===== src/rtl/coverfloat_vector_loader.sv =====
// Producer end of the coverfloat interface: frames a 32-bit word stream of
// covervectors behind a sync word, unpacks it into the interface fields and
// hands the finished vector to the coverage sampler over valid/ready.
module coverfloat_vector_loader #(
    parameter logic [31:0] SYNC_WORD = 32'hCF10_A7ED,
    parameter int          ERR_W     = 16,
    parameter int          CNT_W     = 32
) (
    input  logic               clk,
    input  logic               rst,
    input  logic               in_valid,
    output logic               in_ready,
    input  logic [31:0]        in_data,
    input  logic               in_abort,
    output logic               vec_valid,
    input  logic               vec_ready,
    output logic [31:0]        op,
    output logic [7:0]         rm,
    output logic [7:0]         operandFmt,
    output logic [7:0]         resultFmt,
    output logic [7:0]         exceptionBits,
    output logic [127:0]       a,
    output logic [127:0]       b,
    output logic [127:0]       c,
    output logic [127:0]       result,
    output logic               intermS,
    output logic [31:0]        intermX,
    output logic [191:0]       intermM,
    output logic [ERR_W-1:0]   hdr_err_cnt,
    output logic [CNT_W-1:0]   vec_cnt,
    output logic               frame_err
);

    typedef enum logic [1:0] {
        HUNT = 2'd0,
        LOAD = 2'd1,
        HOLD = 2'd2
    } state_t;

    localparam logic [4:0] LAST_IDX = 5'd25;

    state_t     state;
    state_t     stateNext;
    logic [4:0] idx;
    logic       accept;
    logic [6:0] laneOff;
    logic [7:0] mOff;

    // Words are taken only in HUNT/LOAD, never while reset or abort is high.
    assign in_ready  = !rst && !in_abort && (state == HUNT || state == LOAD);
    assign accept    = in_valid && in_ready;
    assign vec_valid = (state == HOLD);

    // Bit offsets of the current word inside the 128-bit operands and intermM.
    // Operand groups start at idx 2, 6, 10, 14, so idx[1:0]+2 is the lane.
    always_comb begin
        laneOff = {idx[1:0] + 2'd2, 5'b0};
        mOff    = ({3'b000, idx} - 8'd20) << 5;
    end

    // State register.
    always_ff @(posedge clk) begin
        // NOTE: clocked state uses non-blocking assignments so every flop
        // samples pre-edge values regardless of block evaluation order.
        if (rst) state <= HUNT;
        else     state <= stateNext;
    end

    // Next-state logic.
    always_comb begin
        // NOTE: default first so no path through the case leaves stateNext
        // unassigned, which would infer a latch.
        stateNext = state;
        case (state)
            HUNT: if (accept && in_data == SYNC_WORD) stateNext = LOAD;
            LOAD: begin
                if (in_abort)                     stateNext = HUNT;
                else if (accept && idx == LAST_IDX) stateNext = HOLD;
            end
            HOLD: if (vec_ready) stateNext = HUNT;
            default: stateNext = HUNT;
        endcase
    end

    // Word index, field unpacking, counters and the sticky framing error.
    always_ff @(posedge clk) begin
        if (rst) begin
            // NOTE: the field registers are plain flops, not a memory, and the
            // outputs must read zero after reset, so they are reset explicitly.
            idx           <= '0;
            op            <= '0;
            rm            <= '0;
            operandFmt    <= '0;
            resultFmt     <= '0;
            exceptionBits <= '0;
            a             <= '0;
            b             <= '0;
            c             <= '0;
            result        <= '0;
            intermS       <= 1'b0;
            intermX       <= '0;
            intermM       <= '0;
            hdr_err_cnt   <= '0;
            vec_cnt       <= '0;
            frame_err     <= 1'b0;
        end else begin
            if (state == HUNT && accept) begin
                if (in_data == SYNC_WORD)  idx <= '0;
                else if (hdr_err_cnt != '1) hdr_err_cnt <= hdr_err_cnt + ERR_W'(1);
            end

            if (state == LOAD && accept) begin
                idx <= idx + 5'd1;
                case (idx)
                    5'd0:  op <= in_data;
                    5'd1:  {rm, operandFmt, resultFmt, exceptionBits} <= in_data;
                    5'd2, 5'd3, 5'd4, 5'd5:     a[laneOff +: 32]      <= in_data;
                    5'd6, 5'd7, 5'd8, 5'd9:     b[laneOff +: 32]      <= in_data;
                    5'd10, 5'd11, 5'd12, 5'd13: c[laneOff +: 32]      <= in_data;
                    5'd14, 5'd15, 5'd16, 5'd17: result[laneOff +: 32] <= in_data;
                    5'd18: intermX <= in_data;
                    5'd19: begin
                        intermS <= in_data[0];
                        if (in_data[31:1] != '0) frame_err <= 1'b1;
                    end
                    5'd20, 5'd21, 5'd22, 5'd23, 5'd24, 5'd25:
                        intermM[mOff +: 32] <= in_data;
                    default: ;
                endcase
            end

            if (state == HOLD && vec_ready) vec_cnt <= vec_cnt + CNT_W'(1);
        end
    end

endmodule


===== config.mk =====
export PLATFORM = asap7
export DESIGN_NAME = coverfloat_vector_loader
export DESIGN_NICKNAME = d
export VERILOG_FILES = /design/src/rtl/coverfloat_vector_loader.sv
export SDC_FILE = /design/constraint.sdc
export NUM_CORES = 2
export LEC_CHECK = 0
export BUFFER_PORTS_ARGS = -buffer_cell BUFx4_ASAP7_75t_R
export CELL_PAD_IN_SITES_DETAIL_PLACEMENT = 0
export CELL_PAD_IN_SITES_GLOBAL_PLACEMENT = 1
export CORE_ASPECT_RATIO = 1.5
export CORE_MARGIN = 1.5
export CORE_UTILIZATION = 43
export CORNER = TC
export CTS_CLUSTER_SIZE = 10
export DETAILED_ROUTE_END_ITERATION = 12
export HOLD_SLACK_MARGIN = 12.0
export PLACE_DENSITY_LB_ADDON = 0.1
export SLEW_MARGIN = 20
export SYNTH_ARGS = -nofsm -noshare
export SYNTH_HDL_FRONTEND = slang
export SYNTH_SLANG_ARGS = --single-unit
export TNS_END_PERCENT = 10

===== constraint.sdc =====
# times in ps, capacitances in fF
create_clock -name clk -period 430 [get_ports clk]
set_input_delay 86 -clock clk [delete_from_list [all_inputs] [get_ports clk]]
set_output_delay 86 -clock clk [all_outputs]
set_load 5 [all_outputs]

==> qor.yml <==
layout:
  multi_input_area_um2: 199.2
  nFillCells: 6445
  drive_gt1_share_pct: 42.14
  syn_to_final_growth_pct: 22.59
  final_cell_mix: "888 x BUFx4, 868 x INVx1, 857 x DFFHQNx1"
  final_common_cell: "BUFx4"
  fin_nets: 4857
  finalCoreUtilization_pct: 53.00
  regArea_um2: 249.9
  n_antenna_cell: 0
  final_cells: 5217
worst_setup_path:
  setup.worst_path.class: "flop to flop"
  startpoint_type: "flop"
  crit_chain: "INVx1 > OR3x1 > OR4x1 > BUFx6f > NAND2x1 > OA211x2"
  critPathMaxFanout: 37
  r2r-start: "idx[2]"
  rrSetupSlack_ps: 38
  r2r_cells: 6
  slowest_stage: "DFFHQNx1"
  crit_path_end: "rm[6]"
  cpPeakStageDelay_ps: 95
  reg2reg_to: "rm[6]"
  end_kind: "flop"
  worstPathRequired_ps: 519
  cp.arrival_ps: 481
  crit_path_start: "idx[2]"
clock_tree:
  cts_tree: "done"
  clk_latency_ps: 112
  cts_root_buf: "BUFx8"
  cts_resized: 0
  cts.sinks: 857
  cts_inserted_buffers: 95
  path_clk_slew_ps: 12
  clockBufferDepth: 3
  htreeDepth: 3
synthesis:
  ys.warnings.count: 1
  ys_ff_latch: 857
  ys_async_sr_fraction_pct: 0
  synth.avg_cell_area_um2: 0.1278
  syn_inst: 4057
  synthDistinctLibCells: 31
  synth_ff_type: "DFFHQNx1"
  ys_seq_area_share_pct: 48.19
  netlist_area_um2: 518.6
  syn-num-nets: 4094
timing:
  fin_crit_sh_pct: 91.15
  clock.fmax_mhz: 2551
  drv_slew: 0
  period_minus_slack_ps: 392.0
  grt_setup_unrepaired: "false"
  hold_ws_ps: 24.13
  tns_ps: 0
  fin_ws_ps: 38.05
  setup_viol: 0
  hold_viol: 0
  relSlewSlack_pct: 17.34
  tightest_slew_ps: 264.5
  finalClockSkew_ps: 14.74
power:
  p_int_w: 0.003869
  power_frac_seq_pct: 48.5
  swShare_pct: 21.42
  power_density_mw_per_mm2: 7747
  static-leakage-power_nw: 754.9
  switching_power_w: 0.001055
  comb_power_share_pct: 2.5
  p_clk_share_pct: 49.1
  ir_drop_uv: 4147
drt:
  remaining_drc_errors: 0
  num_vias: 39742
  drt-pass1-iter-count: 5
  wl_per_cell_um: 3.357
  routed_wl_mm: 17.51
  viasPerCell: 7.618
  first_iter_violations: 1062
  ant_nets: 0
grt:
  use_m4_pct: 8.746
  m3_usage_pct: 24.89
  gr-total-overflow: 0
  grt_pass1_vias: 33510
  grt_max_degree: 190
  grt_pass1_wl_mm: 23.99
  gr-usage-all-layers_pct: 14.11
  use_m2_pct: 33.19
  top_usage_layer: "M2"
place:
  dp_cells: 5113
  gp_congestion: 0.5796
  dp_slack_ps: 27.89
  numPortBuffers: 888
  dpl.hpwl_mm: 12.04
floorplan:
  io_pins: 889
  dieArea_mm2: 0.001428
  die_w_um: 31.35
  row_count: 157
  core_area_mm2: 0.001199
  start_util_pct: 43.23
  die_h_um: 45.53
worst_hold_path:
  hold_depth: 3
  hp-class: "primary input to flop"
run_status:
  status: "completed"
flow_run:
  maxCapViolCount: 0
==> critical path: cells and delay by family (launching register included) <==
kind / cells / cell delay [ps]
AO/OA/AOI/OAI: 1 / 29
buffers and inverters: 2 / 98
flip-flops: 1 / 95
AND/OR/NAND/NOR: 3 / 126
==> power by group through the flow <==
stage | registers [W] | logic [W] | clock network, W
after floorplan | 0.00244 | 0.0000749 | 0
after global placement | 0.00244 | 0.000123 | 0
after detailed placement | 0.00244 | 0.000123 | 0
after CTS | 0.00239 | 0.000123 | 0.00243
after global routing | 0.00238 | 0.000127 | 0.00251
final | 0.00239 | 0.000123 | 0.00242
==> cell type report <==
| class | instances | area share [%] |
|---|---|---|
| sequential | 857 | 39.31 |
| multi-input combinational | 1959 | 31.33 |
| timing repair buffer | 1037 | 16.76 |
| inverter | 870 | 5.998 |
| clock buffer | 97 | 4.670 |
| tap | 393 | 1.803 |
| clock inverter | 4 | 0.1284 |
==> flip-flops by register name, indices dropped and copies added, names as in the netlist, 16 cells and up <==
register and cells:
b 128, vec_cnt 32, intermM 192, intermX 32
c 128, a 128, op 32, hdr_err_cnt 16
result 128
==> synth_stat cells, types with 12 or more instances <==
cell type,number,share of area [%]
NOR2x1,64,1.1
AND4x1,19,0.37
OR3x1,27,0.46
OA211x2,726,16
DFFHQNx1,857,48
BUFx3,53,0.89
BUFx2,265,3.7
AO21x1,103,1.7
INVx1,869,7.3
AND5x1,12,0.27
NOR3x1,14,0.43
OA21x2,69,1.4
BUFx4f,33,0.74
AOI21x1,16,0.36
OR5x1,25,0.56
OR4x1,41,0.81
AND2x2,71,1.2
BUFx6f,14,0.39
NAND2x1,685,12
AND3x1,45,0.76
==> per-stage QoR <==
stage / cell area [µm²] / power (W)
floorplan: 518.6 / 0.002520
global placement: 605.0 / 0.002568
detailed placement: 605.0 / 0.002568
CTS: 635.7 / 0.004942
global route: 635.7 / 0.005022
finish: 635.7 / 0.004925
==> metal layers <==
layer / routed length [µm] / share of wire, % / up-vias
M3: 7370 / 42 / 2931
M4: 2753 / 16 / 485
M7: 0 / 0 / -
M5: 528 / 3.0 / 4
M2: 6859 / 39 / 21876
M1: - / - / 14446
M6: 0 / 0 / 0
==> cells by family after synthesis <==
kind of cell	synth area share, %
compound gates	20.23
xor+xnor	0.2783
buf+inv	13.40
flops	48.19
simple gates	17.90
==> repair_timing <==
action,4_1_cts,5_1_grt
hold buffers,3,0
hold endpoints to repair,2,0
setup buffers,0,0
==> worst min-delay path by stage <==
| stage | start | end |
|---|---|---|
| after floorplan | vec_cnt[14] | vec_cnt[14] |
| after global placement | hdr_err_cnt[4] | hdr_err_cnt[4] |
| after detailed placement | vec_cnt[14] | vec_cnt[14] |
| after CTS | vec_ready | vec_cnt[0] |
| after global routing | in_data[9] | op[9] |
| final | vec_ready | vec_cnt[0] |
Power figures use the tool's default switching activity.
